===== src/rtl/pwm_meter_pkg.sv =====
// Shared types and widths for the PWM generator/meter pair.
package pwm_pkg;

  typedef enum logic {
    IDLE = 1'b0,
    MEAS = 1'b1
  } state_e;

  localparam int unsigned W_DEFAULT = 16;

endpackage


===== src/rtl/pwm_meter_if.sv =====
// Measurement bus: the PWM line in, per-cycle period/high results out.
interface pwm_meter_if #(
  parameter int unsigned W = pwm_pkg::W_DEFAULT
);

  logic         pwm_in;
  logic [W-1:0] period;
  logic [W-1:0] high;
  logic         ovf;
  logic         valid;

  modport master (output pwm_in, input period, high, ovf, valid);
  modport slave  (input pwm_in, output period, high, ovf, valid);

endinterface


===== src/rtl/pwm_meter_edge_detect.sv =====
// Optional synchroniser followed by rise/fall detection of a single line.
module edge_detect #(
  parameter int unsigned SYNC_STAGES = 0
) (
  input  logic clk,
  input  logic rst,
  input  logic d_i,
  output logic rise_c_o,
  output logic fall_c_o
);

  logic s_c;
  logic prev_q;

  generate
    if (SYNC_STAGES == 0) begin : g_nosync
      assign s_c = d_i;
    end else begin : g_sync
      logic [SYNC_STAGES-1:0] sync_q;

      // Reset high so a line already high at release looks settled, not rising
      always_ff @(posedge clk) begin
        if (rst) sync_q <= '1;
        else     sync_q <= (sync_q << 1) | SYNC_STAGES'(d_i);
      end

      assign s_c = sync_q[SYNC_STAGES-1];
    end
  endgenerate

  always_ff @(posedge clk) begin
    if (rst) prev_q <= 1'b1;
    else     prev_q <= s_c;
  end

  assign rise_c_o = s_c & ~prev_q;
  assign fall_c_o = ~s_c & prev_q;

endmodule


===== src/rtl/pwm_meter.sv =====
// Measures period and high time of each PWM cycle; one valid strobe per result.
module pwm_meter
  import pwm_pkg::*;
#(
  parameter int unsigned W           = W_DEFAULT,
  parameter int unsigned SYNC_STAGES = 0
) (
  input logic        clk,
  input logic        rst,
  pwm_meter_if.slave bus
);

  localparam logic [W-1:0] CNT_MAX = '1;

  logic         rise_c;
  logic         fall_c;
  state_e       state_q;
  logic [W-1:0] cnt_q;
  logic [W-1:0] hi_lat_q;
  logic [W-1:0] period_q;
  logic [W-1:0] high_q;
  logic         ovf_q;
  logic         valid_q;

  edge_detect #(.SYNC_STAGES(SYNC_STAGES)) u_edge (
    .clk      (clk),
    .rst      (rst),
    .d_i      (bus.pwm_in),
    .rise_c_o (rise_c),
    .fall_c_o (fall_c)
  );

  // cnt reads j on the j-th cycle after the rise; timeout fires before it can wrap
  always_ff @(posedge clk) begin
    if (rst) begin
      state_q  <= IDLE;
      cnt_q    <= '0;
      hi_lat_q <= '0;
      period_q <= '0;
      high_q   <= '0;
      ovf_q    <= 1'b0;
      valid_q  <= 1'b0;
    end else begin
      valid_q <= 1'b0;
      unique case (state_q)
        IDLE: begin
          cnt_q <= '0;
          if (rise_c) begin
            cnt_q   <= W'(1);
            state_q <= MEAS;
          end
        end
        MEAS: begin
          if (rise_c) begin
            period_q <= cnt_q;
            high_q   <= hi_lat_q;
            ovf_q    <= 1'b0;
            valid_q  <= 1'b1;
            cnt_q    <= W'(1);
          end else if (cnt_q == CNT_MAX) begin
            period_q <= '0;
            high_q   <= '0;
            ovf_q    <= 1'b1;
            valid_q  <= 1'b1;
            cnt_q    <= '0;
            state_q  <= IDLE;
          end else begin
            cnt_q <= cnt_q + W'(1);
            if (fall_c) hi_lat_q <= cnt_q;
          end
        end
        default: state_q <= IDLE;
      endcase
    end
  end

  assign bus.period = period_q;
  assign bus.high   = high_q;
  assign bus.ovf    = ovf_q;
  assign bus.valid  = valid_q;

endmodule


===== src/flat_wrapper.sv =====
// flat-port wrapper written by rule: the top's interface ports become plain ports
module pwm_meter_flat import pwm_pkg::*;
#(
  parameter int unsigned W           = W_DEFAULT,
  parameter int unsigned SYNC_STAGES = 0
)
  (clk, rst, bus_pwm_in, bus_period, bus_high, bus_ovf, bus_valid);
  pwm_meter_if #(.W(W)) bus_i ();
  input logic clk;
  input logic rst;
  input wire logic [$bits(bus_i.pwm_in)-1:0] bus_pwm_in;
  output wire logic [$bits(bus_i.period)-1:0] bus_period;
  output wire logic [$bits(bus_i.high)-1:0] bus_high;
  output wire logic [$bits(bus_i.ovf)-1:0] bus_ovf;
  output wire logic [$bits(bus_i.valid)-1:0] bus_valid;
  assign bus_i.pwm_in = bus_pwm_in;
  assign bus_period = bus_i.period;
  assign bus_high = bus_i.high;
  assign bus_ovf = bus_i.ovf;
  assign bus_valid = bus_i.valid;
  pwm_meter #(.W(W), .SYNC_STAGES(SYNC_STAGES)) u_core (.clk(clk), .rst(rst), .bus(bus_i));
endmodule

===== config.mk =====
export PLATFORM = asap7
export DESIGN_NAME = pwm_meter_flat
export DESIGN_NICKNAME = d
export VERILOG_FILES = /design/src/rtl/pwm_meter_pkg.sv /design/src/rtl/pwm_meter_if.sv /design/src/rtl/pwm_meter_edge_detect.sv /design/src/rtl/pwm_meter.sv /design/src/flat_wrapper.sv
export SDC_FILE = /design/constraint.sdc
export NUM_CORES = 1
export LEC_CHECK = 0
export BUFFER_PORTS_ARGS = -buffer_cell BUFx2_ASAP7_75t_R
export CORE_MARGIN = 1
export CORE_UTILIZATION = 50
export CORNER = TC
export CTS_CLUSTER_SIZE = 16
export DETAILED_ROUTE_END_ITERATION = 7
export MAX_ROUTING_LAYER = M5
export PLACE_DENSITY = 0.71
export SYNTH_ARGS = -nofsm -noshare
export SYNTH_HDL_FRONTEND = slang
export SYNTH_HIERARCHICAL = 1
export SYNTH_MINIMUM_KEEP_SIZE = 0
export SYNTH_SLANG_ARGS = --single-unit

===== constraint.sdc =====
# times in ps, capacitances in fF
create_clock -name clk -period 390 [get_ports clk]
set_input_delay 0 -clock clk [delete_from_list [all_inputs] [get_ports clk]]
set_output_delay 0 -clock clk [all_outputs]
set_load 1 [all_outputs]

### After elaboration in Yosys (flattened, before gate mapping)

Cells that the tools add are included.

| word-level totals | value |
|---|---|
| bits in registers | 68 |
| input port bits | 3 |
| output and inout port bits | 34 |
| word-level logic and storage cells | 36 |

| cells by class | value |
|---|---|
| add/sub/neg operators | 1 |
| eq/ne operators | 1 |
| mux-type cells | 15 |
| bitwise operators | 7 |
| reductions and logical operators | 4 |

Operator list:

| operator | number |
|---|---|
| 2-to-1 mux 16 bit | 5 |
| case mux 16 bit (2 select lines) | 1 |
| adder 16 x 1 -> 16 bit, second input constant | 1 |
| == test 16 bit, second input constant | 1 |
| 2-to-1 mux 1 bit | 8 |
| inverter 1 bit | 5 |
| AND reduction 4 bit | 1 |
| AND 1 bit | 2 |
| case mux 1 bit (2 select lines) | 1 |
| AND reduction 2 bit | 1 |
| nonzero test 2 bit | 1 |
| OR reduction 2 bit | 1 |

### Depth between registers and ports, before layout

Gate-level depths: netlist of the first run.

| logic depth | value |
|---|---|
| word-level depth | 4 |
| depth in mapped cells | 8 |
| mapped depth without buffers | 5 |

### By module

The synthesis of the first run kept the hierarchy.

By module, submodules not included:

| module | times used | cells an instance | area each (sq um) | seq. area each (sq um) |
|---|---|---|---|---|
| pwm_meter | 1 | 295 | 41.568 | 19.537 |
| edge_detect | 1 | 4 | 0.642 | 0.292 |

### Least setup slack after synthesis of the first run

No wires, ideal clock.

| timing path | value |
|---|---|
| path kind | reg-to-reg |
| from | register u_core.cnt_q[1] |
| to | register u_core.hi_lat_q[10] |
| library setup time | 8.7 ps |
| arrival time | 274.6 ps |
| data required time | 381.3 ps |
| path slack | 106.7 ps |
| cell stages (with the launch flop) | 7 |
| path buffers | 2 |
| period minus slack after synthesis | 283.3 ps |
| cells stage by stage | DFFHQNx1 > OR5x1 > BUFx6f > OR3x2 > OAI21x1 > BUFx6f > AOI211x1 |

| between the ends | value |
|---|---|
| longest elaborated chain between the ends | 3 |

RTL lines:

| what | RTL line | RTL |
|---|---|---|
| start, declared | pwm_meter.sv:18 | `logic [W-1:0] cnt_q;` |
| start signal, assigned | pwm_meter.sv:68 | `cnt_q <= cnt_q + W'(1);` |
| == test 16 bit | pwm_meter.sv:60 | `end else if (cnt_q == CNT_MAX) begin` |
| inverter 1 bit (no line) | n/a |  |
| AND reduction 4 bit (no line) | n/a |  |
| end signal, assigned | pwm_meter.sv:69 | `if (fall_c) hi_lat_q <= cnt_q;` |
| end, declared | pwm_meter.sv:19 | `logic [W-1:0] hi_lat_q;` |

No other way between the ends.
A chain may end at the register's enable or synchronous reset.

### Final worst setup path of the first run

| timing path | value |
|---|---|
| from | register u_core.cnt_q[5] |
| to | register u_core.hi_lat_q[15] |

The elaborated chain is that of the path after synthesis.

==> results_dict.tcl, run 1 <==
set metrics [dict create \
    multi_input_area_um2 17.5 \
    cts_tree "built" \
    cts_resized 0 \
    place_area_um2 44.8 \
    wl_m4_um 55 \
    period_minus_slack_ps 321 \
    worst_path_max_delay_cell "DFFHQNx1" \
    maxSlewHeadroom 0.462 \
    layout.nets 334 \
    path_clk_slew_ps 32 \
    die_w_um 11.2 \
    path_cells "OR3x1 -> OR3x2 -> OAI21x1 -> AOI211x1" \
    synth.yosys.warnings 34 \
    required_ps 445 \
    switching_power_mw 0.0856 \
    viasPerCell 6.80 \
    routabilityCongestion 0.557 \
    wl_m2_um 306 \
    regArea_um2 19.8 \
    ir_worst_vdd_uv 2020 \
    numCtsBuffers 9 \
    synth_cells 299 \
    pwr-share-seq 0.576 \
    drive_gt1_frac 0.313 \
    routed_wl_um 698 \
    path_depth 4 \
    row_count 33 \
    ys_ff_latch 68 \
    hold_viol 0 \
    drt_iter0_drc 90 \
    avgSynthCellArea_um2 0.141 \
    skew_ps 5.39 \
    grt-ovfl-total 0 \
    fin_area_um2 46.9 \
    finalSetupViolations 0 \
    synth_top_area_cell "DFFHQNx1" \
    area_growth_pct 11.1 \
    cp_top_family "compound AO/OA/AOI/OAI gates" \
    tightest_slew_ps 172 \
    drv_slew 0 \
    fillCellCount 460 \
    grt_pass1_wl_um 1170 \
    ant_nets 0 \
    maxCapViolations 0 \
    drc_errors 0 \
    rr_worst_depth 4 \
    crit_path_max_fanout 16 \
    r2r_start "u_core/cnt_q[5]$_SDFF_PP0_" \
    portBuffers 36 \
    hold_slack_ps 4.35 \
    mostFrequentLayoutCells "DFFHQNx1 (68), INVx1 (57), BUFx2 (53)" \
    yosys.area.top_type_share 0.470 \
    dr.pass1.iters 4 \
    fmax_mhz 3110 \
    max_stage_delay_ps 84 \
    path_buf_inv 0 \
    cts_setup_buffers 0 \
    synthTopCellsByArea "DFFHQNx1 (47%), INVx1 (5.9%), AOI211x1 (5.8%)" \
    top_layer_used "M5" \
    vias 2732 \
    clkPwrFrac 0.378 \
    synth_area_um2 42.2 \
    ff2ff_setup_slack_ps 69 \
    final_common_cell "DFFHQNx1" \
    cp-end-kind "flop" \
    clockBufferDepth 2 \
    ios 37 \
    post-route-period-util 0.824 \
    antenna_cells 0 \
    synth_seq_area_share 0.470 \
    htree_levels 3 \
    ys_types 32 \
    hpwl_um 480 \
    fin_setup_tns_ps 0 \
    hold_path_depth 5 \
    swShare 0.236 \
    rsz0062_at_grt "no" \
    crit_end "u_core/hi_lat_q[15]$_SDFFE_PP0P_" \
    critPathLaunch "u_core/cnt_q[5]$_SDFF_PP0_" \
    clk_latency_ps 63 \
    grt_max_degree 37 \
    leakagePower_nw 41.2 \
    grt_pass1_vias 2518 \
    p_comb_frac 0.046 \
    track_usage 0.0947 \
    cp.arrival_ps 376 \
    cts_root_buffer "BUFx2" \
    crit_type "reg -> reg" \
    initial_core_util 0.519 \
    die-area_um2 125 \
    cellPowerDensity_mw_per_mm2 7740 \
    core_area_um2 81.3 \
    p_int_mw 0.277 \
    wl_m3_um 315 \
    die_h_um 11.2 \
    outcome "completed" \
    drt-wirelength-per-cell_um 1.74 \
    hold_path_class "in -> reg" \
    cts.sinks 68 \
    synth.net_count 302 \
    start_kind "flop" \
    r2r_end "u_core/hi_lat_q[15]$_SDFFE_PP0P_" \
    cts-hold-fix-buffers 7 \
]
-- final cells by class --
type	count	area share
sequential	68	0.423
multi-input combinational	147	0.372
timing repair buffer	48	0.0762
inverter	57	0.0532
tap	66	0.0411
clock buffer	14	0.0311
clock inverter	2	0.00311
-- routing by layer --
metal	GRT usage	vias up
M1	-	1107
M2	0.177	1476
M3	0.129	123
M4	0.0247	26
M5	0.0273	0
M6	-	0
M7	-	-
-- worst register-to-register path: stages (launching register included) --
cell	delay [ps]
DFFHQNx1	84
OR3x1	54
OR3x2	51
OAI21x1	74
AOI211x1	51
-- synthesized netlist by cell type --
master,instances
AND4x1,14
XNOR2x2,1
OAI21x1,5
INVx1,57
OR4x1,3
AND3x1,11
OR4x2,1
AO32x1,16
OR3x2,1
OR5x1,1
OA211x2,17
BUFx2,19
OR2x2,2
AOI221x1,2
BUFx8,2
AND2x2,8
OAI22x1,16
DFFHQNx1,68
XOR2x2,3
NAND2x1,6
AOI21x1,1
OR2x6,1
BUFx6f,3
OA21x2,4
NOR3x1,3
NOR2x1,1
AOI211x1,14
AO21x1,5
AND4x2,1
OR2x4,2
BUFx3,3
OR3x1,8
-- metrics by stage --
stage	power, mW	instances	util	worst slack [ps]
6_report	0.363	402	0.576	68.6
2_1_floorplan	0.234	299	-	107
3_5_place_dp	0.234	379	0.550	80.9
5_1_grt	0.371	402	0.576	57.4
3_3_place_gp	0.234	379	0.550	88.2
4_1_cts	0.364	402	0.576	73.5
-- flip-flops by register name, indices dropped and copies added (netlist names) --
signal                cells
u_core/bus.high          16
u_core/bus.ovf            1
u_core/bus.period        16
u_core/bus.valid          1
u_core/cnt_q             16
u_core/hi_lat_q          16
u_core/state_q            1
u_core/u_edge/prev_q      1
-- worst min path at each step --
stage | startpoint | end
detailed placement | bus_pwm_in | u_core/u_edge/prev_q$_SDFF_PP1_
global route | rst | u_core/hi_lat_q[7]$_SDFFE_PP0P_
global placement | bus_pwm_in | u_core/u_edge/prev_q$_SDFF_PP1_
finish | rst | u_core/hi_lat_q[7]$_SDFFE_PP0P_
floorplan | bus_pwm_in | u_core/u_edge/prev_q$_SDFF_PP1_
CTS | rst | u_core/hi_lat_q[9]$_SDFFE_PP0P_
-- power by group through the flow --
| stage | logic [mW] | clock network (mW) | registers (mW) |
|---|---|---|---|
| finish | 0.0168 | 0.137 | 0.209 |
| global route | 0.0178 | 0.144 | 0.209 |
| CTS | 0.0168 | 0.138 | 0.209 |
| detailed placement | 0.0156 | 0 | 0.218 |
| global placement | 0.0156 | 0 | 0.218 |
| floorplan | 0.0159 | 0 | 0.218 |
-- logic make-up (layout without fill, tap and decap cells) --
group / Yosys count / after routing / synth area share
AND/OR/NAND/NOR: 63 / 63 / 0.147
buffers and inverters: 84 / 121 / 0.117
flip-flops: 68 / 68 / 0.470
AO/OA/AOI/OAI: 80 / 80 / 0.251
XOR/XNOR: 4 / 4 / 0.0152
Note: power is estimated with default switching activity, not from simulation.
==> run 2, diff against run 1 <==
==> constraint.sdc (replaced) <==
# times in ps, capacitances in fF
create_clock -name clk -period 305 [get_ports clk]
set_input_delay 0 -clock clk [delete_from_list [all_inputs] [get_ports clk]]
set_output_delay 0 -clock clk [all_outputs]
set_load 1 [all_outputs]
==> run 2 against run 1 <==
Wire length grew 2.7%. Clock skew is 0.79 ps higher. Utilization increased by 1.2 points. Sequential power rose by 28%. Cell count rose by 3.5%. Setup slack got worse by 32 ps. Design area up 2.0%. Largest cell class unchanged.
==> results_dict.tcl, run 2 (synthesis gave the netlist of run 1 again) <==
set metrics [dict create \
    outcome "completed" \
    clockBufferDepth 2 \
    drt-wirelength-per-cell_um 1.72 \
    grt_pass1_wl_um 1200 \
    pre_cts_slack_ps 46.0 \
    tightest_slew_ps 101 \
    drt_iter0_drc 94 \
    path_cells "OR5x1 -> BUFx3 -> NOR3x1 -> AO21x1 -> BUFx3 -> OAI22x1" \
    viasPerCell 6.67 \
    initial_core_util 0.519 \
    hpwl_um 495 \
    start_kind "flop" \
    cp-end-kind "flop" \
    antenna_cells 0 \
    swShare 0.239 \
    crit_end "u_core/bus.period[12]$_SDFFE_PP0P_" \
    p_int_mw 0.328 \
    crit_top_cell "BUFx3" \
    track_usage 0.0971 \
    skew_ps 6.18 \
    cp_top_family "simple AND/OR/NAND/NOR gates" \
    cts_setup_buffers 0 \
    ios 37 \
    p_comb_frac 0.054 \
    die_h_um 11.2 \
    drc_errors 0 \
    layout.nets 349 \
    mostFrequentLayoutCells "DFFHQNx1 (68), INVx1 (57), BUFx2 (53)" \
    path_depth 6 \
    fin_setup_tns_ps 0 \
    critPathLaunch "u_core/cnt_q[3]$_SDFF_PP0_" \
    fin_ws_ps 36.1 \
    hold_viol 0 \
    die-area_um2 125 \
    maxCapViolations 0 \
    path_clk_slew_ps 32 \
    numCtsBuffers 9 \
    max_stage_delay_ps 59 \
    worst_path_max_delay_cell "DFFHQNx1" \
    grt-ovfl-total 0 \
    dr.pass1.iters 4 \
    r2r_start "u_core/cnt_q[3]$_SDFF_PP0_" \
    post-route-period-util 0.882 \
    cellPowerDensity_mw_per_mm2 9020 \
    ant_nets 0 \
    routed_wl_um 717 \
    ir_worst_vdd_uv 2260 \
    drive_gt1_frac 0.340 \
    period_minus_slack_ps 269 \
    grt_max_degree 36 \
    clk_latency_ps 63 \
    hold_path_depth 5 \
    clkPwrFrac 0.327 \
    rsz0062_at_grt "no" \
    leakagePower_nw 43.5 \
    pwr-share-seq 0.619 \
    hold_path_class "in -> reg" \
    ff2ff_setup_slack_ps 36 \
    switching_power_mw 0.103 \
    required_ps 361 \
    final_common_cell "DFFHQNx1" \
    cts_tree "built" \
    finalSetupViolations 0 \
    core_area_um2 81.3 \
    cp.arrival_ps 325 \
    path_buf_inv 2 \
    drv_slew 0 \
    rr_worst_depth 6 \
    grt_pass1_vias 2529 \
    portBuffers 36 \
    cts.sinks 68 \
    crit_type "reg -> reg" \
    cts_root_buffer "BUFx2" \
    die_w_um 11.2 \
    r2r_end "u_core/bus.period[12]$_SDFFE_PP0P_" \
    area_growth_pct 13.3 \
    fmax_mhz 3720 \
    maxSlewHeadroom 0.686 \
    vias 2776 \
    routabilityCongestion 0.546 \
    row_count 33 \
    htree_levels 3 \
    crit_path_max_fanout 16 \
]
==> run 2: changes by cell type in the layout (fill, tap and decap cells not counted), sizes merged <==
| cell | change |
|---|---|
| BUF | +15 |
| INV | -1 |
==> run 2: worst min path at each step <==
| stage | end | from | slack (ps) |
|---|---|---|---|
| 2_1_floorplan | u_core/u_edge/prev_q$_SDFF_PP1_ | bus_pwm_in | 12 |
| 3_3_place_gp | u_core/u_edge/prev_q$_SDFF_PP1_ | bus_pwm_in | 34 |
| 3_5_place_dp | u_core/u_edge/prev_q$_SDFF_PP1_ | bus_pwm_in | 34 |
| 4_1_cts | u_core/u_edge/prev_q$_SDFF_PP1_ | bus_pwm_in | 13 |
| 5_1_grt | u_core/u_edge/prev_q$_SDFF_PP1_ | bus_pwm_in | 9 |
| 6_report | u_core/u_edge/prev_q$_SDFF_PP1_ | bus_pwm_in | 17 |
==> run 2: area by class of cell <==
cell class                 count  area (um2)
inverter                      57        2.49
fill                         457        33.5
tap                           66        1.92
clock buffer                  14        1.15
clock inverter                 1      0.0729
sequential                    68        19.8
timing repair buffer          63        4.90
multi-input combinational    147        17.5
==> run 2: worst min-delay path: cells and delay by family <==
kind | cells | cell delay (ps)
AND/OR/NAND/NOR | 1 | 24
buffers and inverters | 4 | 72
==> run 2: power groups by stage <==
| stage | logic (mW) | clock network (mW) | registers, mW |
|---|---|---|---|
| global route | 0.0246 | 0.153 | 0.267 |
| detailed placement | 0.0218 | 0 | 0.279 |
| finish | 0.0232 | 0.141 | 0.267 |
| floorplan | 0.0204 | 0 | 0.279 |
| CTS | 0.0231 | 0.144 | 0.267 |
| global placement | 0.0216 | 0 | 0.279 |
==> run 2: metal layers <==
metal,share of wire,global-route usage,up-vias,routed length [um]
M4,0.085,0.0292,28,61
M7,0,-,-,0
M5,0.028,0.0256,0,20
M2,0.42,0.177,1484,303
M6,0,-,0,0
M3,0.46,0.134,128,332
M1,-,-,1136,-
==> run 2: timing repair <==
item	4_1_cts	5_1_grt
gates resized for setup	0	0
hold endpoints to repair	21	0
hold buffers	6	0
==> run 2: per-stage QoR <==
stage	util	power [mW]	hold slack, ps	area, um2	std cells
global route	0.588	0.445	9.19	47.8	416
detailed placement	0.568	0.301	34.5	46.2	395
CTS	0.588	0.434	13.2	47.8	416
finish	0.588	0.432	16.9	47.8	416
floorplan	-	0.299	12.4	42.2	299
global placement	0.568	0.301	34.3	46.2	395
==> run 3, diff against run 2 <==
--- a/config.mk
+++ b/config.mk
@@ -13,6 +13,8 @@
 export DETAILED_ROUTE_END_ITERATION = 7
 export MAX_ROUTING_LAYER = M5
 export PLACE_DENSITY = 0.71
+export RECOVER_POWER = 25
+export SKIP_LAST_GASP = 1
 export SYNTH_ARGS = -nofsm -noshare
 export SYNTH_HDL_FRONTEND = slang
 export SYNTH_HIERARCHICAL = 1
==> run 3 against run 2 <==
Clock-buffer cell count did not move. First-iteration DRC count did not move. Sequential share of layout area rose by 0.051 points. Die area did not move. Hold slack improved by 0.82 ps. Cell count did not move. Clock power barely moved. Non-clock buffer count did not move. Highest routed layer unchanged. Critical path type unchanged.
==> results_dict.tcl, run 3 (synthesis gave the netlist of run 1 again) <==
set metrics [dict create \
    fillCellCount 458 \
    cts-hold-fix-buffers 6 \
    ant_nets 0 \
    layout.nets 349 \
    dr.pass1.iters 4 \
    drc_errors 0 \
    cts_tree "built" \
    fin_setup_tns_ps 0 \
    drive_gt1_frac 0.340 \
    tightest_slew_ps 103 \
    period_minus_slack_ps 269 \
    power_mw 0.431 \
    clk_latency_ps 63 \
    ir_worst_vdd_uv 2260 \
    skew_ps 6.15 \
    rr_worst_depth 6 \
    hold_viol 0 \
    maxCapViolations 0 \
    drt-wirelength-per-cell_um 1.73 \
    fmax_mhz 3720 \
    numCtsBuffers 9 \
    ff2ff_setup_slack_ps 36 \
    die_w_um 11.2 \
    final_common_cell "DFFHQNx1" \
    core_area_um2 81.3 \
    viasPerCell 6.68 \
    required_ps 361 \
    dp.cells 395 \
    crit_path_max_fanout 16 \
    grt-ovfl-total 0 \
    area_growth_pct 13.2 \
    mostFrequentLayoutCells "DFFHQNx1 (68), INVx1 (57), BUFx2 (53)" \
    cts_root_buffer "BUFx2" \
    instances_no_fill 416 \
    grt_max_degree 36 \
    drv_slew 0 \
    vias 2780 \
    start_kind "flop" \
    drt_iter0_drc 94 \
    die-area_um2 125 \
    outcome "completed" \
    routabilityCongestion 0.546 \
    cp-end-kind "flop" \
    leakagePower_nw 43.4 \
    die_h_um 11.2 \
    rsz0062_at_grt "no" \
    hold_path_class "in -> reg" \
    fin_ws_ps 36.5 \
    initial_core_util 0.519 \
    htree_levels 3 \
    cp.arrival_ps 325 \
    ios 37 \
    path_clk_slew_ps 32 \
    track_usage 0.0971 \
    crit_type "reg -> reg" \
    hp-start "rst" \
    pre_cts_slack_ps 46.0 \
    cts_resized 0 \
    grt_pass1_wl_um 1200 \
    finalSetupViolations 0 \
    clockBufferDepth 2 \
    routed_wl_um 719 \
    hpwl_um 495 \
    hold_path_depth 6 \
    cellPowerDensity_mw_per_mm2 9030 \
    maxSlewHeadroom 0.678 \
    r2r_end "u_core/bus.period[12]$_SDFFE_PP0P_" \
    cts_setup_buffers 0 \
    grt_pass1_vias 2529 \
    cts.sinks 68 \
    min_to "u_core/cnt_q[6]$_SDFF_PP0_" \
    antenna_cells 0 \
    r2r_start "u_core/cnt_q[3]$_SDFF_PP0_" \
    row_count 33 \
    portBuffers 36 \
    post-route-period-util 0.880 \
]
run 3: cell count changes in the layout (fill, tap and decap cells not counted):
cell,change
OR2x6,-1
OR2x4,+1
run 3: worst max path at each step:
stage                                    start                            endpoint  depth (start not counted)
2_1_floorplan       u_core/cnt_q[1]$_SDFF_PP0_    u_core/hi_lat_q[10]$_SDFFE_PP0P_                          6
3_3_place_gp        u_core/cnt_q[4]$_SDFF_PP0_   u_core/bus.period[2]$_SDFFE_PP0P_                          6
3_5_place_dp        u_core/cnt_q[3]$_SDFF_PP0_  u_core/bus.period[11]$_SDFFE_PP0P_                          6
4_1_cts             u_core/cnt_q[3]$_SDFF_PP0_  u_core/bus.period[11]$_SDFFE_PP0P_                          6
5_1_grt        u_core/u_edge/prev_q$_SDFF_PP1_     u_core/hi_lat_q[9]$_SDFFE_PP0P_                          6
6_report            u_core/cnt_q[3]$_SDFF_PP0_  u_core/bus.period[12]$_SDFFE_PP0P_                          6
run 3: worst max-delay path, stage by stage, from the launching register on:
cell and delay (ps):
DFFHQNx1 59, OR5x1 54, BUFx3 32, NOR3x1 24, AO21x1 22, BUFx3 45
OAI22x1 21
run 3: per-stage QoR:
stage | utilization | area (um2) | hold WS [ps]
global placement | 0.568 | 46.2 | 34.3
finish | 0.587 | 47.8 | 17.7
global route | 0.587 | 47.8 | 13.2
detailed placement | 0.568 | 46.2 | 34.5
CTS | 0.588 | 47.8 | 13.2
floorplan | - | 42.2 | 12.4
run 3: area by class of cell:
type	instances	area [um2]	area share
Clock buffer	14	1.15	0.0241
Clock inverter	1	0.0729	0.00153
Inverter	57	2.49	0.0522
Multi-Input combinational cell	147	17.4	0.364
Sequential cell	68	19.8	0.415
Tap cell	66	1.92	0.0403
Timing Repair Buffer	63	4.90	0.103
run 3: power by group:
| group | switching, mW | internal, mW | total [mW] | leakage (nW) |
|---|---|---|---|---|
| sequential | 0.00168 | 0.265 | 0.267 | 14.9 |
| combinational | 0.0151 | 0.00789 | 0.0230 | 27.3 |
| clock | 0.0862 | 0.0549 | 0.141 | 1.24 |
| total | 0.103 | 0.328 | 0.431 | 43.4 |
run 3: metal layers:
metal,GRT usage,wire length [um],up-vias,share of wire
M1,-,-,1136,-
M2,0.177,304,1489,0.42
M3,0.134,332,127,0.46
M4,0.0292,63,28,0.088
M5,0.0256,20,0,0.028
M6,-,0,0,0
M7,-,0,-,0
